==> config.mk <==
export PLATFORM = ihp-sg13g2
export DESIGN_NAME = fetch_queue_unit
export DESIGN_NICKNAME = d
export VERILOG_FILES = /design/src/rtl/fetch_queue_unit.sv
export SDC_FILE = /design/constraint.sdc
export NUM_CORES = 1
export LEC_CHECK = 0
export BUFFER_PORTS_ARGS = -buffer_cell sg13g2_buf_2
export CAP_MARGIN = 5
export CORE_ASPECT_RATIO = 1.5
export CORE_MARGIN = 24
export CORE_UTILIZATION = 55
export DETAILED_ROUTE_END_ITERATION = 8
export MAX_ROUTING_LAYER = Metal4
export PLACE_DENSITY = 0.77
export RECOVER_POWER = 50
export SYNTH_ARGS = -nofsm -noshare
export SYNTH_HDL_FRONTEND = slang
export SYNTH_SLANG_ARGS = --single-unit
==> constraint.sdc <==
create_clock -name clk -period 3.5 [get_ports clk]
set_input_delay 0.35 -clock clk [delete_from_list [all_inputs] [get_ports clk]]
set_output_delay 0.35 -clock clk [all_outputs]
set_load 0.005 [all_outputs]
==> src/rtl/fetch_queue_unit.sv <==
// fetch_queue_unit
//   Instruction-fetch front end. It owns the program counter and drives it out
//   as the instruction-memory address. Each cycle it can capture the returned
//   instruction and its PC into a DEPTH-entry FIFO. The consumer drains the
//   head through a valid/ready handshake. A branch flushes the FIFO and
//   reloads the PC.
//
// Ports
//   clk, reset       rising-edge clock; synchronous active-high reset
//   pc               fetch address for this cycle
//   instruction      memory read data for pc (same-cycle, combinational)
//   branch_en        redirect request: flush the queue, load branch_target
//   branch_target    new PC when branch_en is set
//   instr_out        head instruction (0 while the queue is empty)
//   instr_pc         head PC (0 while the queue is empty)
//   instr_pc8        instr_pc + 8, the PC-relative operand value
//   instr_valid      head entry present
//   instr_ready      consumer takes the head this cycle
//   count            occupied entries, 0..DEPTH
module fetch_queue_unit #(
    parameter int unsigned      WIDTH    = 32,
    parameter int unsigned      DEPTH    = 4,
    parameter int unsigned      PC_STEP  = 4,
    parameter logic [WIDTH-1:0] RESET_PC = '0
) (
    input  logic                     clk,
    input  logic                     reset,
    output logic [WIDTH-1:0]         pc,
    input  logic [WIDTH-1:0]         instruction,
    input  logic                     branch_en,
    input  logic [WIDTH-1:0]         branch_target,
    output logic [WIDTH-1:0]         instr_out,
    output logic [WIDTH-1:0]         instr_pc,
    output logic [WIDTH-1:0]         instr_pc8,
    output logic                     instr_valid,
    input  logic                     instr_ready,
    output logic [$clog2(DEPTH):0]   count
);

    localparam int unsigned AW = $clog2(DEPTH);
    localparam int unsigned CW = AW + 1;

    logic [WIDTH-1:0] mem_instr [DEPTH];
    logic [WIDTH-1:0] mem_pc    [DEPTH];
    logic [AW-1:0]    rd_ptr;
    logic [AW-1:0]    wr_ptr;
    logic             push;
    logic             pop;

    assign instr_valid = (count != '0);
    assign pop         = instr_valid & instr_ready;
    // A pop frees a slot in the same cycle, so a full queue keeps streaming.
    assign push        = !branch_en & ((count < CW'(DEPTH)) | pop);

    // No bypass: a freshly fetched entry only appears at the head next cycle.
    // The head is zeroed while empty so stale storage never leaks out.
    assign instr_out = instr_valid ? mem_instr[rd_ptr] : '0;
    assign instr_pc  = instr_valid ? mem_pc[rd_ptr]    : '0;
    assign instr_pc8 = instr_pc + WIDTH'(8);

    // Storage carries no reset; only pointers and count define validity.
    always_ff @(posedge clk) begin
        if (push && !reset) begin
            mem_instr[wr_ptr] <= instruction;
            mem_pc[wr_ptr]    <= pc;
        end
    end

    always_ff @(posedge clk) begin
        if (reset) begin
            pc     <= RESET_PC;
            count  <= '0;
            rd_ptr <= '0;
            wr_ptr <= '0;
        end else if (branch_en) begin
            // Flush wins over any pop requested in the same cycle.
            pc     <= branch_target;
            count  <= '0;
            rd_ptr <= '0;
            wr_ptr <= '0;
        end else begin
            if (push) begin
                wr_ptr <= wr_ptr + AW'(1);
                pc     <= pc + WIDTH'(PC_STEP);
            end
            if (pop)
                rd_ptr <= rd_ptr + AW'(1);
            case ({push, pop})
                2'b10:   count <= count + CW'(1);
                2'b01:   count <= count - CW'(1);
                default: count <= count;
            endcase
        end
    end

endmodule

==> ihp-sg13g2_excerpts/config.mk <==
# Some lines of ihp-sg13g2/config.mk
# The design's config.mk overrides what is set with ?=.
export DONT_USE_CELLS += \
sg13g2_lgcp_1 \
sg13g2_sighold \
sg13g2_slgcp_1 \
sg13g2_dfrbp_2
export IO_PLACER_V ?= Metal2
export IO_PLACER_H ?= Metal3
export MIN_ROUTING_LAYER    ?= Metal2
export MAX_ROUTING_LAYER    ?= Metal5
==> ihp-sg13g2_excerpts/tech.lef <==
# Some lines of ihp-sg13g2/lef/sg13g2_tech.lef
LAYER Metal1
  TYPE ROUTING ;
  DIRECTION HORIZONTAL ;
  PITCH 0.42 ;
  WIDTH 0.16 ;
END Metal1
LAYER Metal2
  TYPE ROUTING ;
  DIRECTION VERTICAL ;
  PITCH 0.48 ;
  WIDTH 0.20 ;
END Metal2
LAYER Metal3
  TYPE ROUTING ;
  DIRECTION HORIZONTAL ;
  PITCH 0.42 ;
  WIDTH 0.20 ;
END Metal3
LAYER Metal4
  TYPE ROUTING ;
  DIRECTION VERTICAL ;
  PITCH 0.48 ;
  WIDTH 0.20 ;
END Metal4
LAYER Metal5
  TYPE ROUTING ;
  DIRECTION HORIZONTAL ;
  PITCH 0.42 ;
  WIDTH 0.20 ;
END Metal5
# Some lines of ihp-sg13g2/lef/sg13g2_stdcell.lef
SITE CoreSite
  CLASS CORE ;
  SIZE 0.48 BY 3.78 ;
END CoreSite
==> ihp-sg13g2_excerpts/setRC.tcl <==
# Some lines of ihp-sg13g2/setRC.tcl
# kohm/um and pF/um, for estimates until the routed wires are extracted.
set_layer_rc -layer Metal2 -resistance 2.53519E-03 -capacitance 1.69121E-04
set_layer_rc -layer Metal3 -resistance 1.54329E-03 -capacitance 1.82832E-04
set_layer_rc -layer Metal4 -resistance 6.31424E-04 -capacitance 1.66454E-04
set_layer_rc -layer Metal5 -resistance 6.84051E-04 -capacitance 8.57431E-05
set_wire_rc -signal -resistance 2.07259E-03 -capacitance 1.73072E-04
set_wire_rc -clock -resistance 2.48603E-03 -capacitance 1.44812E-04
==> ihp-sg13g2_excerpts/cells.lib <==
/* An excerpt, not the whole library; the values are those that the flow read. It holds, for a
   selection of cell families, the type with the most instances after synthesis of run 1. Some cells
   of the worst setup path after synthesis of run 1 are included. Delay tables are given for some
   arcs of that path, cut to the rows and columns near its slews and loads. Of an arc's conditions,
   only those that set its delay on the path are kept. Everything else is left out. */
/* ihp-sg13g2/lib/sg13g2_stdcell_typ_1p20V_25C.lib */
library (sg13g2_stdcell_typ_1p20V_25C) {
  delay_model : table_lookup;
  capacitive_load_unit (1,pf);
  leakage_power_unit : "1pW";
  time_unit : "1ns";
  voltage_unit : "1V";
  input_threshold_pct_fall : 50;
  input_threshold_pct_rise : 50;
  nom_temperature : 25;
  nom_voltage : 1.2;
  output_threshold_pct_fall : 50;
  output_threshold_pct_rise : 50;
  slew_lower_threshold_pct_fall : 20;
  slew_lower_threshold_pct_rise : 20;
  slew_upper_threshold_pct_fall : 80;
  slew_upper_threshold_pct_rise : 80;
  operating_conditions (sg13g2_stdcell_typ_1p20V_25C) {
    process : 1;
    temperature : 25;
    voltage : 1.2;
  }
  lu_table_template (TIMING_DELAY_7x7ds1) {
    variable_1 : input_net_transition;
    variable_2 : total_output_net_capacitance;
  }
  cell (sg13g2_and2_1) {
    area : 9.072;
    cell_leakage_power : 137.61;
    pin (X) {
      direction : "output";
      function : "(A*B)";
      timing () {
        related_pin : "B";
        timing_sense : positive_unate;
        timing_type : combinational;
        cell_fall (TIMING_DELAY_7x7ds1) {
          index_1 ("0.0186, 0.0966");
          index_2 ("0.001, 0.0234, 0.039");
          values ( \
            "0.0614448, 0.117965, 0.153018", \
            "0.0973659, 0.155017, 0.190214" \
          );
        }
      }
    }
    pin (A) {
      direction : "input";
      capacitance : 0.00254256;
    }
    pin (B) {
      direction : "input";
      capacitance : 0.00253612;
    }
  }
  cell (sg13g2_buf_1) {
    area : 7.2576;
    cell_leakage_power : 110.317;
    pin (X) {
      direction : "output";
      function : "A";
      timing () {
        related_pin : "A";
        timing_sense : positive_unate;
        timing_type : combinational;
        cell_rise (TIMING_DELAY_7x7ds1) {
          index_1 ("0.0966, 0.174, 0.3294");
          index_2 ("0.0648, 0.108, 0.18");
          values ( \
            "0.26469, 0.385024, 0.585176", \
            "0.286279, 0.406452, 0.606907", \
            "0.317797, 0.437829, 0.63809" \
          );
        }
        cell_fall (TIMING_DELAY_7x7ds1) {
          index_1 ("0.0186, 0.0966, 0.174");
          index_2 ("0.001, 0.0234");
          values ( \
            "0.0526983, 0.107891", \
            "0.0854813, 0.142136", \
            "0.105421, 0.163464" \
          );
        }
      }
    }
    pin (A) {
      direction : "input";
      capacitance : 0.00226339;
    }
  }
  cell (sg13g2_buf_16) {
    area : 45.36;
    pin (X) {
      direction : "output";
      function : "A";
      timing () {
        related_pin : "A";
        timing_sense : positive_unate;
        timing_type : combinational;
        cell_rise (TIMING_DELAY_7x7ds1) {
          index_1 ("0.0186, 0.0966");
          index_2 ("0.001, 0.3744");
          values ( \
            "0.0559696, 0.129942", \
            "0.09361, 0.168776" \
          );
        }
      }
    }
    pin (A) {
      direction : "input";
      capacitance : 0.0170499;
    }
  }
  cell (sg13g2_buf_2) {
    area : 9.072;
    pin (X) {
      direction : "output";
      function : "A";
      timing () {
        related_pin : "A";
        timing_sense : positive_unate;
        timing_type : combinational;
        cell_rise (TIMING_DELAY_7x7ds1) {
          index_1 ("0.0186, 0.0966, 0.174, 0.3294, 0.6408");
          index_2 ("0.0468, 0.078, 0.1296, 0.216");
          values ( \
            "0.126202, 0.169967, 0.241918, 0.362315", \
            "0.164723, 0.20844, 0.280341, 0.400506", \
            "0.190429, 0.234213, 0.306203, 0.42641", \
            "0.229717, 0.272788, 0.344359, 0.46425", \
            "0.287749, 0.330368, 0.401223, 0.520785" \
          );
        }
      }
    }
    pin (A) {
      direction : "input";
      capacitance : 0.00261926;
    }
  }
  cell (sg13g2_dfrbpq_1) {
    area : 48.9888;
    cell_leakage_power : 510.516;
    pin (Q) {
      direction : "output";
      function : "IQ";
      timing () {
        related_pin : "CLK";
        timing_sense : non_unate;
        timing_type : rising_edge;
        cell_rise (TIMING_DELAY_7x7ds1) {
          index_1 ("0.0186, 0.0966");
          index_2 ("0.001, 0.0234, 0.039");
          values ( \
            "0.156312, 0.221556, 0.264872", \
            "0.193883, 0.259702, 0.303134" \
          );
        }
      }
    }
    pin (CLK) {
      direction : "input";
      capacitance : 0.00276968;
    }
    pin (D) {
      direction : "input";
      capacitance : 0.00141962;
    }
    pin (RESET_B) {
      direction : "input";
      capacitance : 0.00508666;
    }
    ff (IQ,IQN) {
      clear : "RESET_B'";
      clocked_on : "CLK";
      next_state : "D";
    }
  }
  cell (sg13g2_mux2_1) {
    area : 18.144;
    cell_leakage_power : 246.339;
    pin (X) {
      direction : "output";
      function : "(!S*A0)+(S*A1)";
    }
    pin (A0) {
      direction : "input";
      capacitance : 0.00278055;
    }
    pin (A1) {
      direction : "input";
      capacitance : 0.00288461;
    }
    pin (S) {
      direction : "input";
      capacitance : 0.00505031;
    }
  }
  cell (sg13g2_mux4_1) {
    area : 38.1024;
    pin (X) {
      direction : "output";
      function : "(A0*(!S0*!S1))+(A1*(S0*!S1))+(A2*(!S0*S1))+(A3*(S0*S1))";
      timing () {
        related_pin : "S0";
        timing_sense : negative_unate;
        timing_type : combinational;
        when : "(A2 * !A3 * S1)";
        cell_fall (TIMING_DELAY_7x7ds1) {
          index_1 ("0.0966, 0.174, 0.3294");
          index_2 ("0.001, 0.0234");
          values ( \
            "0.234428, 0.315231", \
            "0.259685, 0.3404", \
            "0.296848, 0.377372" \
          );
        }
      }
    }
    pin (A0) {
      direction : "input";
      capacitance : 0.0027824;
    }
    pin (A1) {
      direction : "input";
      capacitance : 0.00275974;
    }
    pin (A2) {
      direction : "input";
      capacitance : 0.00278105;
    }
    pin (A3) {
      direction : "input";
      capacitance : 0.00284281;
    }
    pin (S0) {
      direction : "input";
      capacitance : 0.00824878;
    }
    pin (S1) {
      direction : "input";
      capacitance : 0.00501805;
    }
  }
  cell (sg13g2_nand2_1) {
    area : 7.2576;
    cell_leakage_power : 81.2456;
    pin (Y) {
      direction : "output";
      function : "!(A*B)";
    }
    pin (A) {
      direction : "input";
      capacitance : 0.00288593;
    }
    pin (B) {
      direction : "input";
      capacitance : 0.00297812;
    }
  }
}
Word-level counts from Yosys, hierarchy flattened

Memories as Yosys holds them, arrays and structs flattened. A register that Yosys moved wholly into a read port is not among the register bits.
Index checks and enable logic that the tools add are counted.

Bits in registers: 39
Bits in writable memories: 256
Input port bits: 68
Logic and storage cells: 36
Memories: 2

Memories:

| memory    | depth | bits a word | read ports | clocked after memory_dff | write ports | RTL line | RTL |
|---|---|---|---|---|---|---|---|
| mem_instr | 4     | 32          | 1          | 1                        | 1           | 43       | `logic [WIDTH-1:0] mem_instr [DEPTH];` |
| mem_pc    | 4     | 32          | 1          | 1                        | 1           | 44       | `logic [WIDTH-1:0] mem_pc [DEPTH];` |

Add/sub/neg operators: 6
$lt $le $gt $ge: 1
Eq/ne operators: 2
Multiplexer cells: 11
Bitwise logic cells: 3
Reductions and logical operators: 7

Operators with widths:

| operator                                                           | number |
|---|---|
| 32-bit two-way mux                                                 | 4 |
| 32-bit by 3-bit adder with 32-bit output, second input constant    | 1 |
| 32-bit by 4-bit adder with 32-bit output, second input constant    | 1 |
| 2-bit two-way mux                                                  | 4 |
| 3-bit one-hot mux with 2 select lines                              | 1 |
| 2-bit by 1-bit adder with 2-bit output, second input constant      | 2 |
| 2-bit nonzero test                                                 | 2 |
| 3-bit by 1-bit adder with 3-bit output, second input constant      | 1 |
| 3-bit less-than comparator, second input constant                  | 1 |
| 3-bit nonzero test                                                 | 1 |
| 3-bit by 1-bit subtractor with 3-bit output, second input constant | 1 |
| 1-bit AND                                                          | 2 |
| 2-bit by 1-bit == test with 1-bit output, second input constant    | 1 |
| 2-bit == test, second input constant                               | 1 |
| 1-bit logical NOT                                                  | 2 |
| 1-bit two-way mux                                                  | 2 |
| 2-bit OR reduction                                                 | 1 |
| 1-bit logical AND                                                  | 1 |
| 1-bit bitwise OR                                                   | 1 |

Longest topological paths before layout

Gate-level depths: netlist of run 1.

Depth after elaboration: 7
Mapped depth: 10

Worst setup path after synthesis of run 1

Ideal clock, no wire load.

Kind: register to output
Start point: reg (tool-made name)
End point: out instr_pc8[0]
Arrival: 1.576 ns
Data required time: 3.150 ns
Setup slack: 1.574 ns
Cell stages (with the launch flop): 9
Path buffers: 6
Cells stage by stage: dfrbpq_1 -> buf_16 -> buf_16 -> buf_2 -> buf_1 -> buf_2 -> mux4_1 -> and2_1 -> buf_1

RTL lines:

| item          | RTL line | RTL |
|---|---|---|
| end, declared | 34       | `output logic [WIDTH-1:0] instr_pc8,` |

The excerpt's cells in the synthesized netlist of run 1

Cells by type:

| library cell     | number | total area (µm²) |
|---|---|---|
| dfrbpq_1         | 297    | 14549.7 |
| mux2_1           | 245    | 4445.3 |
| nand2_1          | 98     | 711.2 |
| buf_1            | 85     | 616.9 |
| and2_1           | 74     | 671.3 |
| mux4_1           | 70     | 2667.2 |
| buf_2            | 15     | 136.1 |
| buf_16           | 2      | 90.7 |
| other types (25) | 258    | 2674.4 |
| all cells        | 1144   | 26562.8 |

Worst setup path after synthesis of run 1, arc by arc

Ideal clock, no wire load.

Kind: register to output
Launch clock arrival: 0.0000 ns

Arcs:

| library cell | timing arc | edge in and out | input slew (ns) | fanout | load capacitance (pF) | arc delay (ns) |
|---|---|---|---|---|---|---|
| dfrbpq_1     | CLK to Q   | rise to rise    | 0.0000          | 1      | 0.0173                | 0.1948 |
| buf_16       | A to X     | rise to rise    | 0.0798          | 4      | 0.0468                | 0.0947 |
| buf_16       | A to X     | rise to rise    | 0.0283          | 10     | 0.0871                | 0.0777 |
| buf_2        | A to X     | rise to rise    | 0.0358          | 10     | 0.0697                | 0.1669 |
| buf_1        | A to X     | rise to rise    | 0.1505          | 10     | 0.0768                | 0.3131 |
| buf_2        | A to X     | rise to rise    | 0.3194          | 10     | 0.0983                | 0.2985 |
| mux4_1       | S0 to X    | rise to fall    | 0.2096          | 1      | 0.0025                | 0.2736 |
| and2_1       | B to X     | fall to fall    | 0.0397          | 2      | 0.0072                | 0.0870 |
| buf_1        | A to X     | fall to fall    | 0.0349          | 1      | 0.0050                | 0.0695 |

Arrival: 1.5757 ns
Data required time: 3.1500 ns
Setup slack: 1.5743 ns

==> results.yml, run 1 <==
timing:
  fanout_violations: 0
  tightestPinTransition_ns: 0.7394
  drv_slew: 0
  max-slew-margin-rel_pct: 70.51
  rsz0062_at_grt: "no"
  finalSetupTns_ns: 0
  period_needed_ns: 2.756
  fmax_ghz: 0.3629
  layout_setup_ws_ns: 0.7444
  setup_viol: 0
  final_hold_viol_count: 0
  period_share_pct: 78.73
  skew_ns: 0.006291
worst_setup_path:
  crit_fanout: 8
  worstPathCellList: "buf_1 > mux4_1 > and3_1 > nand4_1 > nor4_2 > and3_1 > mux2_1 > buf_2"
  cp.required_ns: 3.15
  start_kind: "flip-flop"
  max_stage_delay_ns: 0.32
  cp.arrival_ns: 2.41
  r2r_cells: 7
  worstSetupPathType: "reg2out"
  cpMostUsedCell: "and3_1"
  cp-end-kind: "output pin"
  cp_slowest_cell: "buf_1"
floorplanning:
  die_y_um: 317.2
  die_w_um: 227.4
  fp-row-count: 70
  initial_utilization_pct: 56.07
  dieArea_mm2: 0.07213
  tap_cells: 0
  top_level_ports: 200
  core_mm2: 0.04737
detailed_routing:
  via_per_inst: 5.820
  drc_errors: 0
  drt-initial-drc-count: 429
  totalWireLength_um: 51530
  wl_per_cell_um: 30.43
  vias: 9854
  drtAntennaViolNets: 0
  drt-pass1-iter-count: 5
cts:
  ctsRootBufferMaster: "buf_8"
  ctsResizeCount: 0
  ctsHoldBuffers: 0
  worstSkewPairLatency_ns: 0.31
  cts_buffer_depth: 3
  htreeDepth: 3
  cts.sinks: 297
  cts_tree: "done"
  cts_setup_buffers: 0
  numCtsBuffers: 47
  cts.clk_slew.worst_paths_ns: 0.03
synthesis:
  yosysWarnings: 1
  yosysSeqAreaShare_pct: 54.77
  synth_area_per_cell_um2: 23.22
  synth_cell_types: 33
  netlist_area_mm2: 0.02656
  synth-seq-cells: 297
  synthCells: 1144
cells_and_area:
  finalNetCount: 1759
  multiInputGateArea_mm2: 0.01096
  areaGrowthSynthToFinish_pct: 22.06
  mostFrequentLayoutCells: "297 x dfrbpq_1, 297 x tiehi, 245 x mux2_1"
  diodes: 0
  drive_gt1_share_pct: 13.17
  seq_area_mm2: 0.01455
  nFillCells: 2161
global_routing:
  antenna_found_initial: 0
  grt_pass1_vias: 10670
  grt_max_degree: 9
  grt_pass1_wl_um: 78740
  grt_use_total_pct: 12.99
  grt_remaining_overflow: 0
power_and_ir_drop:
  peakVddDrop_uv: 7054
  p_sw_mw: 1.440
  seq_power_share_pct: 59.9
  p_comb_share_pct: 7.8
  p_int_mw: 7.446
  p_clk_share_pct: 32.2
  power.share.switching_pct: 16.20
  p_leak_nw: 1143
  powerDensity_mw_per_mm2: 274.1
  total_power_mw: 8.887
placement:
  port_buffers: 199
  post-dp-hpwl_um: 40740
  place_congestion: 0.6729
  dp_worst_setup_slack_ns: 1.080
hold_path:
  holdCritPathClass: "in2reg"
  whs_path_depth: 3
run:
  drv_cap: 0
run_status:
  status: "finished, final reports clean"
## metrics by stage
| step | instance area [µm²] | util, % | hold WS (ns) | instances |
|---|---|---|---|---|
| after floorplan | 28710 | - | 0.2622 | 1440 |
| after global placement | 30430 | 64.22 | 0.2744 | 1642 |
| after detailed placement | 30430 | 64.22 | 0.2793 | 1642 |
| after CTS | 32500 | 68.61 | 0.1691 | 1693 |
| after global routing | 32420 | 68.44 | 0.1878 | 1693 |
| final | 32420 | 68.44 | 0.2153 | 1693 |
## flip-flops by register name, indices dropped and copies added, names as in the netlist, named ones only
register and cells:
mem_instr 128, mem_pc 128, pc 32, count 3
rd_ptr 2, wr_ptr 2
## power groups by stage
stage / Clock (mW) / Combinational [mW] / Sequential, mW
floorplan: 0 / 0.516 / 5.28
global placement: 0 / 0.682 / 5.35
detailed placement: 0 / 0.697 / 5.37
CTS: 2.89 / 0.703 / 5.33
global route: 3.01 / 0.766 / 5.36
finish: 2.87 / 0.695 / 5.33
## worst max-delay path: cells and delay by family (launching register included)
kind                   cells  cell delay, ns
DFF                        1            0.18
muxes                      2            0.48
buffers and inverters      2            0.40
and+or+nand+nor            4            1.03
## cell type report
| type | instances | share of cell area [%] |
|---|---|---|
| Clock buffer | 50 | 6.391 |
| Multi-Input combinational cell | 716 | 33.80 |
| Timing Repair Buffer | 306 | 7.807 |
| Clock inverter | 1 | 0.01679 |
| Tie cell | 297 | 6.648 |
| Inverter | 26 | 0.4645 |
| Sequential cell | 297 | 44.88 |
## Yosys cell counts
cell	instances	area [µm²]
o21ai_1	30	272.2
and3_1	5	63.50
a21o_1	2	25.40
inv_2	2	14.52
and4_1	4	58.06
nand3b_1	2	25.40
tiehi	1	7.258
or3_1	3	38.10
or2_1	1	9.072
nor3_1	7	63.50
a21oi_1	32	290.3
xor2_1	22	319.3
buf_8	2	47.17
mux2_1	245	4445
nand4_1	17	185.1
inv_1	23	125.2
nand3_1	20	181.4
nor4_2	3	65.32
inv_4	1	10.89
mux4_1	70	2667
nor2b_1	3	27.22
dfrbpq_1	297	14550
nand2_1	98	711.2
nor3_2	3	48.99
buf_1	85	616.9
or4_1	1	14.52
and2_1	74	671.3
nor4_1	13	141.5
nor2_1	33	239.5
buf_16	2	90.72
xnor2_1	27	391.9
buf_2	15	136.1
nand2b_1	1	9.072
## final timing paths
check,from,slack (ns),end
setup reg to reg,pc[6]$_SDFFE_PP0P_,1.56,pc[31]$_SDFFE_PP0P_
setup / recovery,flip-flop,0.74,instr_pc8[15]
hold reg to reg,mem_pc[3][13]$_DFFE_PP_,0.29,mem_pc[3][13]$_DFFE_PP_
hold / removal,branch_target[20],0.22,pc[20]$_SDFFE_PP0P_
## per-layer routing
| metal | GRT usage, % | vias to the layer above | share of wire, % | wire length [µm] |
|---|---|---|---|---|
| Metal3 | 14.40 | 199 | 43 | 22210 |
| Metal5 | - | - | 0 | 0 |
| Metal4 | 0.1193 | 0 | 2.9 | 1483 |
| Metal1 | - | 5153 | - | - |
| Metal2 | 24.09 | 4502 | 54 | 27840 |
## kinds of logic after synthesis
family / Yosys count / share of synthesized area, %
buffers and inverters: 130 / 3.921
xor gates and xnor gates: 49 / 2.678
AOI/OAI and AO/OA: 64 / 2.213
muxes: 315 / 26.78
and+or+nand+nor: 288 / 9.611
DFF: 297 / 54.77
other: 1 / 0.02732
Power figures use the tool's default switching activity.
==> inputs of run 2 (changes only) <==
--- a/config.mk
+++ b/config.mk
@@ -9,10 +9,10 @@
 export CAP_MARGIN = 5
 export CORE_ASPECT_RATIO = 1.5
 export CORE_MARGIN = 24
-export CORE_UTILIZATION = 55
+export CORE_UTILIZATION = 52
 export DETAILED_ROUTE_END_ITERATION = 8
 export MAX_ROUTING_LAYER = Metal4
-export PLACE_DENSITY = 0.77
+export PLACE_DENSITY = 0.76
 export RECOVER_POWER = 50
 export SYNTH_ARGS = -nofsm -noshare
 export SYNTH_HDL_FRONTEND = slang
==> constraint.sdc (replaced) <==
create_clock -name clk -period 2.3 [get_ports clk]
set_input_delay 0.23 -clock clk [delete_from_list [all_inputs] [get_ports clk]]
set_output_delay 0.23 -clock clk [all_outputs]
set_load 0.005 [all_outputs]
==> run 2 against run 1 <==
Against the previous run: global-route usage is 0.13 points lower; wire length up 4.6%; combinational power grew 55%; critical endpoint is now instr_pc8[25]; sequential share of layout area fell by 0.30 points; total power rose by 52%; worst setup slack worse by 0.65 ns; sequential power grew 52%; largest cell class unchanged; count of clock-buffer cells in the layout is the same; cell count up 1.1%.
==> results.yml, run 2 (synthesis gave the netlist of run 1 again) <==
worst_setup_path:
  cp-end-kind: "output pin"
  r2r_cells: 8
  cp.arrival_ns: 1.97
  crit_family: "simple AND/OR/NAND/NOR gates"
  r2r_start: "pc[6]$_SDFFE_PP0P_"
  max_stage_delay_ns: 0.33
  cp_slowest_cell: "or4_1"
  crit_cells: 8
  worstSetupPathType: "reg2out"
  start_kind: "flip-flop"
  cp_num_buf_inv: 3
  crit_fanout: 8
  reg2reg_slack_ns: 0.43
  r2r-end: "pc[31]$_SDFFE_PP0P_"
  worstPathCellList: "inv_4 > mux4_1 > or4_1 > nor3_2 > buf_1 > nand3_1 > a21oi_1 > buf_2"
  critPathCapture: "instr_pc8[25]"
  cp.required_ns: 2.07
timing:
  fanout_violations: 0
  setup_viol: 0
  skew_ns: 0.008020
  max-slew-margin-rel_pct: 84.23
  finalSetupTns_ns: 0
  tightestPinTransition_ns: 0.3953
  period_needed_ns: 2.202
  period_share_pct: 95.76
  final_hold_viol_count: 0
  fmax_ghz: 0.4541
  drv_slew: 0
power_and_ir_drop:
  total_power_mw: 13.54
  p_leak_nw: 1309
  powerDensity_mw_per_mm2: 414.6
  peakVddDrop_uv: 9871
floorplanning:
  die_y_um: 324.8
  fp-row-count: 72
  die_w_um: 232.5
  top_level_ports: 200
  dieArea_mm2: 0.07553
  initial_utilization_pct: 52.95
  tap_cells: 0
  core_mm2: 0.05016
placement:
  dp_cells: 1651
  post-dp-hpwl_um: 42380
  place_congestion: 0.6959
  placed_area_mm2: 0.03049
  port_buffers: 199
detailed_routing:
  drt-initial-drc-count: 488
  wl_per_cell_um: 31.47
  via_per_inst: 5.873
  drtAntennaViolNets: 0
  vias: 10050
  drc_errors: 0
  totalWireLength_um: 53880
  drt-pass1-iter-count: 5
run:
  drv_cap: 0
global_routing:
  grt_pass1_vias: 10770
  grt_remaining_overflow: 0
  grt_max_degree: 9
  grt_use_total_pct: 12.85
  antenna_found_initial: 0
  grt_pass1_wl_um: 81300
cts:
  cts.sinks: 297
  worstSkewPairLatency_ns: 0.31
  numCtsBuffers: 47
  cts.clk_slew.worst_paths_ns: 0.03
  cts_tree: "done"
  cts_buffer_depth: 3
  htreeDepth: 3
  ctsRootBufferMaster: "buf_8"
  ctsHoldBuffers: 0
cells_and_area:
  postLayoutCellArea_mm2: 0.03265
  finalNetCount: 1778
  mostFrequentLayoutCells: "297 x tiehi, 295 x dfrbpq_1, 245 x mux2_1"
  utilization_pct: 65.08
  top_regs: "mem_instr: 128 flops, mem_pc: 128 flops, pc: 32 flops"
  diodes: 0
  final-instance-count-excl-fill: 1712
  layout_commonest_cell: "tiehi"
  areaGrowthSynthToFinish_pct: 22.90
  drive_gt1_share_pct: 14.19
run_status:
  status: "finished, final reports clean"
hold_path:
  holdCritPathClass: "in2reg"
run 2: cell count changes in the layout (fill, tap and decap cells not counted), moves of 2 or more:
cell,before,now
buf_4,2,4
nor4_1,13,11
dfrbpq_2,0,2
nor4_2,3,5
buf_2,163,174
buf_1,141,146
dfrbpq_1,297,295
run 2: through the flow:
| step | hold WS [ns] | setup WS (ns) |
|---|---|---|
| finish | 0.09368 | 0.09762 |
| global route | 0.05970 | -0.04009 |
| detailed placement | 0.2807 | 0.1383 |
| global placement | 0.2724 | 0.1736 |
| floorplan | 0.2622 | 0.4943 |
| CTS | 0.06694 | 0.01755 |
run 2: worst min path at each step:
stage	depth (start not counted)	start	end
after global routing	3	branch_target[19]	pc[19]$_SDFFE_PP0P_
after global placement	2	mem_pc[3][23]$_DFFE_PP_	mem_pc[3][23]$_DFFE_PP_
after floorplan	2	mem_pc[1][13]$_DFFE_PP_	mem_pc[1][13]$_DFFE_PP_
final	2	reset	pc[0]$_SDFFE_PP0P_
after detailed placement	2	mem_pc[3][23]$_DFFE_PP_	mem_pc[3][23]$_DFFE_PP_
after CTS	2	reset	pc[0]$_SDFFE_PP0P_
run 2: layout make-up:
class	instances	area, µm²
Multi-Input combinational cell	716	10990
Clock inverter	1	5.443
Tie cell	297	2156
Sequential cell	297	14550
Fill cell	2367	17520
Inverter	26	150.6
Timing Repair Buffer	325	2720
Clock buffer	50	2072
run 2: layer usage:
metal	share of wire, %	global-route usage (%)	wire (µm)	vias up
Metal1	-	-	-	5197
Metal2	55	24.67	29840	4636
Metal3	41	13.53	22200	221
Metal4	3.4	0.1820	1836	0
Metal5	0	-	0	-
run 2: repair_timing:
action	4_1_cts	5_1_grt
endpoints found under the setup margin	22	10
cloned	0	0
setup buffers	2	8
gates resized for setup	7	8
pin swaps	2	7
run 2: power by group:
| group | internal [mW] | switching, mW |
|---|---|---|
| clock | 2.87 | 1.49 |
| combinational | 0.636 | 0.440 |
| sequential | 7.83 | 0.271 |
| total | 11.3 | 2.20 |
==> inputs of run 3 (changes only) <==
--- a/config.mk
+++ b/config.mk
@@ -9,10 +9,11 @@
 export CAP_MARGIN = 5
 export CORE_ASPECT_RATIO = 1.5
 export CORE_MARGIN = 24
-export CORE_UTILIZATION = 52
+export CORE_UTILIZATION = 53
+export CTS_BUF_LIST = sg13g2_buf_8
 export DETAILED_ROUTE_END_ITERATION = 8
 export MAX_ROUTING_LAYER = Metal4
-export PLACE_DENSITY = 0.76
+export PLACE_DENSITY = 0.77
 export RECOVER_POWER = 50
 export SYNTH_ARGS = -nofsm -noshare
 export SYNTH_HDL_FRONTEND = slang
==> run 3 against run 2 <==
Against the previous run: sequential share of layout area up 1.2 points; count of clock-buffer cells in the layout down 1; core utilization shrank 0.18 points; first-iteration DRC count up 6.8%; final area decreased by 2.7%; global-route usage shrank 0.18 points; register-to-register slack gained 0.13 ns; largest power group unchanged.
==> results.yml, run 3 (synthesis gave the netlist of run 1 again) <==
worst_setup_path:
  cp-end-kind: "output pin"
  reg2reg_slack_ns: 0.56
  r2r-end: "pc[26]$_SDFFE_PP0P_"
  cp.arrival_ns: 1.95
  start_kind: "flip-flop"
  crit_fanout: 8
  r2r_start: "pc[6]$_SDFFE_PP0P_"
  worstSetupPathType: "reg2out"
  cp.required_ns: 2.07
  r2r_cells: 9
timing:
  max-slew-margin-rel_pct: 83.42
  fmax_ghz: 0.4592
  drv_slew: 0
  finalSetupTns_ns: 0
  rsz0062_at_grt: "no"
  final_hold_viol_count: 0
  period_share_pct: 94.68
  setup_viol: 0
  skew_ns: 0.01188
  fanout_violations: 0
  tightestPinTransition_ns: 0.4157
  period_needed_ns: 2.178
cts:
  worstSkewPairLatency_ns: 0.30
  htreeDepth: 3
  cts_tree: "done"
  ctsHoldBuffers: 0
  cts_buffer_depth: 3
  cts.sinks: 297
  cts.clk_slew.worst_paths_ns: 0.03
  ctsRootBufferMaster: "buf_8"
  numCtsBuffers: 47
floorplanning:
  top_level_ports: 200
  die_w_um: 230.8
  dieArea_mm2: 0.07436
  tap_cells: 0
  die_y_um: 322.2
  fp-row-count: 71
  initial_utilization_pct: 54.26
  core_mm2: 0.04895
cells_and_area:
  top_regs: "mem_instr: 128 flops, mem_pc: 128 flops, pc: 32 flops"
  finalNetCount: 1782
  postLayoutCellArea_mm2: 0.03177
  diodes: 0
  final-instance-count-excl-fill: 1716
  areaGrowthSynthToFinish_pct: 19.61
  mostFrequentLayoutCells: "297 x tiehi, 295 x dfrbpq_1, 245 x mux2_1"
  nFillCells: 2306
  layout_commonest_cell: "tiehi"
  drive_gt1_share_pct: 14.04
run_status:
  status: "finished, final reports clean"
global_routing:
  grt_max_degree: 9
  grt_use_total_pct: 12.67
  grt_pass1_vias: 10580
  grt_pass1_wl_um: 78700
  grt_remaining_overflow: 0
  antenna_found_initial: 0
power_and_ir_drop:
  p_leak_nw: 1264
  p_sw_mw: 1.990
  seq_power_share_pct: 67.2
  peakVddDrop_uv: 4935
  power.share.switching_pct: 16.55
  p_int_mw: 10.03
  p_comb_share_pct: 8.8
  p_clk_share_pct: 23.9
  powerDensity_mw_per_mm2: 378.5
detailed_routing:
  via_per_inst: 5.729
  drc_errors: 0
  wl_per_cell_um: 30.24
  vias: 9831
  drt-pass1-iter-count: 5
  drtAntennaViolNets: 0
  totalWireLength_um: 51890
  drt-initial-drc-count: 521
placement:
  post-dp-hpwl_um: 41730
  port_buffers: 199
  place_congestion: 0.6816
  dp_cells: 1653
  placed_area_mm2: 0.03052
hold_path:
  whs_path_depth: 2
  hold_end: "pc[2]$_SDFFE_PP0P_"
  holdCritPathClass: "in2reg"
  worstHoldStart: "reset"
run:
  drv_cap: 0
[run 3: worst max path at each step]
| stage | to | cells past startpoint | startpoint | slack (ns) |
|---|---|---|---|---|
| after floorplan | instr_pc8[0] | 8 | flip-flop | 0.49 |
| final | instr_pc8[15] | 8 | flip-flop | 0.12 |
| after global placement | instr_pc8[31] | 9 | flip-flop | 0.21 |
| after CTS | instr_out[5] | 6 | flip-flop | 0.01 |
| after detailed placement | instr_pc8[31] | 9 | flip-flop | 0.14 |
| after global routing | instr_out[7] | 9 | count[2]$_SDFFE_PP0P_ | 0.001 |
[run 3: through the flow]
step           utilization (%)  setup slack, ns  hold WS, ns  power (mW)
2_1_floorplan                -           0.4943       0.2622       8.818
3_3_place_gp             62.34           0.2084       0.2751       9.179
3_5_place_dp             62.34           0.1400       0.2789       9.221
4_1_cts                  64.91          0.01333      0.05986       12.05
5_1_grt                  64.90         0.001112      0.05809       12.39
6_report                 64.90           0.1222      0.08522       12.03
[run 3: critical path, cell delays in order, from the launching register on]
cell and delay (ns):
dfrbpq_2 0.26, buf_4 0.17, inv_2 0.11, mux4_1 0.29
nand4_1 0.17, nor4_2 0.22, and3_1 0.18, mux2_1 0.16
buf_2 0.09
[run 3: power by group through the flow]
stage / clock [mW] / sequential, mW / combinational [mW]
4_1_cts: 2.89 / 8.09 / 1.07
2_1_floorplan: 0 / 8.03 / 0.786
3_3_place_gp: 0 / 8.14 / 1.04
5_1_grt: 3.08 / 8.14 / 1.17
6_report: 2.88 / 8.08 / 1.06
3_5_place_dp: 0 / 8.16 / 1.06
[run 3: routing by layer]
metal	wire, µm	up-vias	GRT usage, %	share of wire (%)
Metal3	21700	212	13.50	42
Metal2	28140	4415	23.78	54
Metal1	-	5204	-	-
Metal5	0	-	-	0
Metal4	2044	0	0.4921	3.9
[run 3: layout make-up]
class                   instances  area, µm²  area share (%)
clock buffers                  49       1156           3.638
clock inverters                 2      23.59         0.07424
inverters                      26      148.8          0.4683
multi-input cells             716      10980           34.57
flip-flops and latches        297      14550           45.81
tie cells                     297       2156           6.784
repair buffers                329       2752           8.663
[run 3: repair_timing]
item                                   CTS  global route
setup buffers                            5             7
gates resized for setup                  4             7
cloned                                   0             0
endpoints found under the hold margin    0             0
setup endpoints to repair               26            23
pin swaps                                4             6
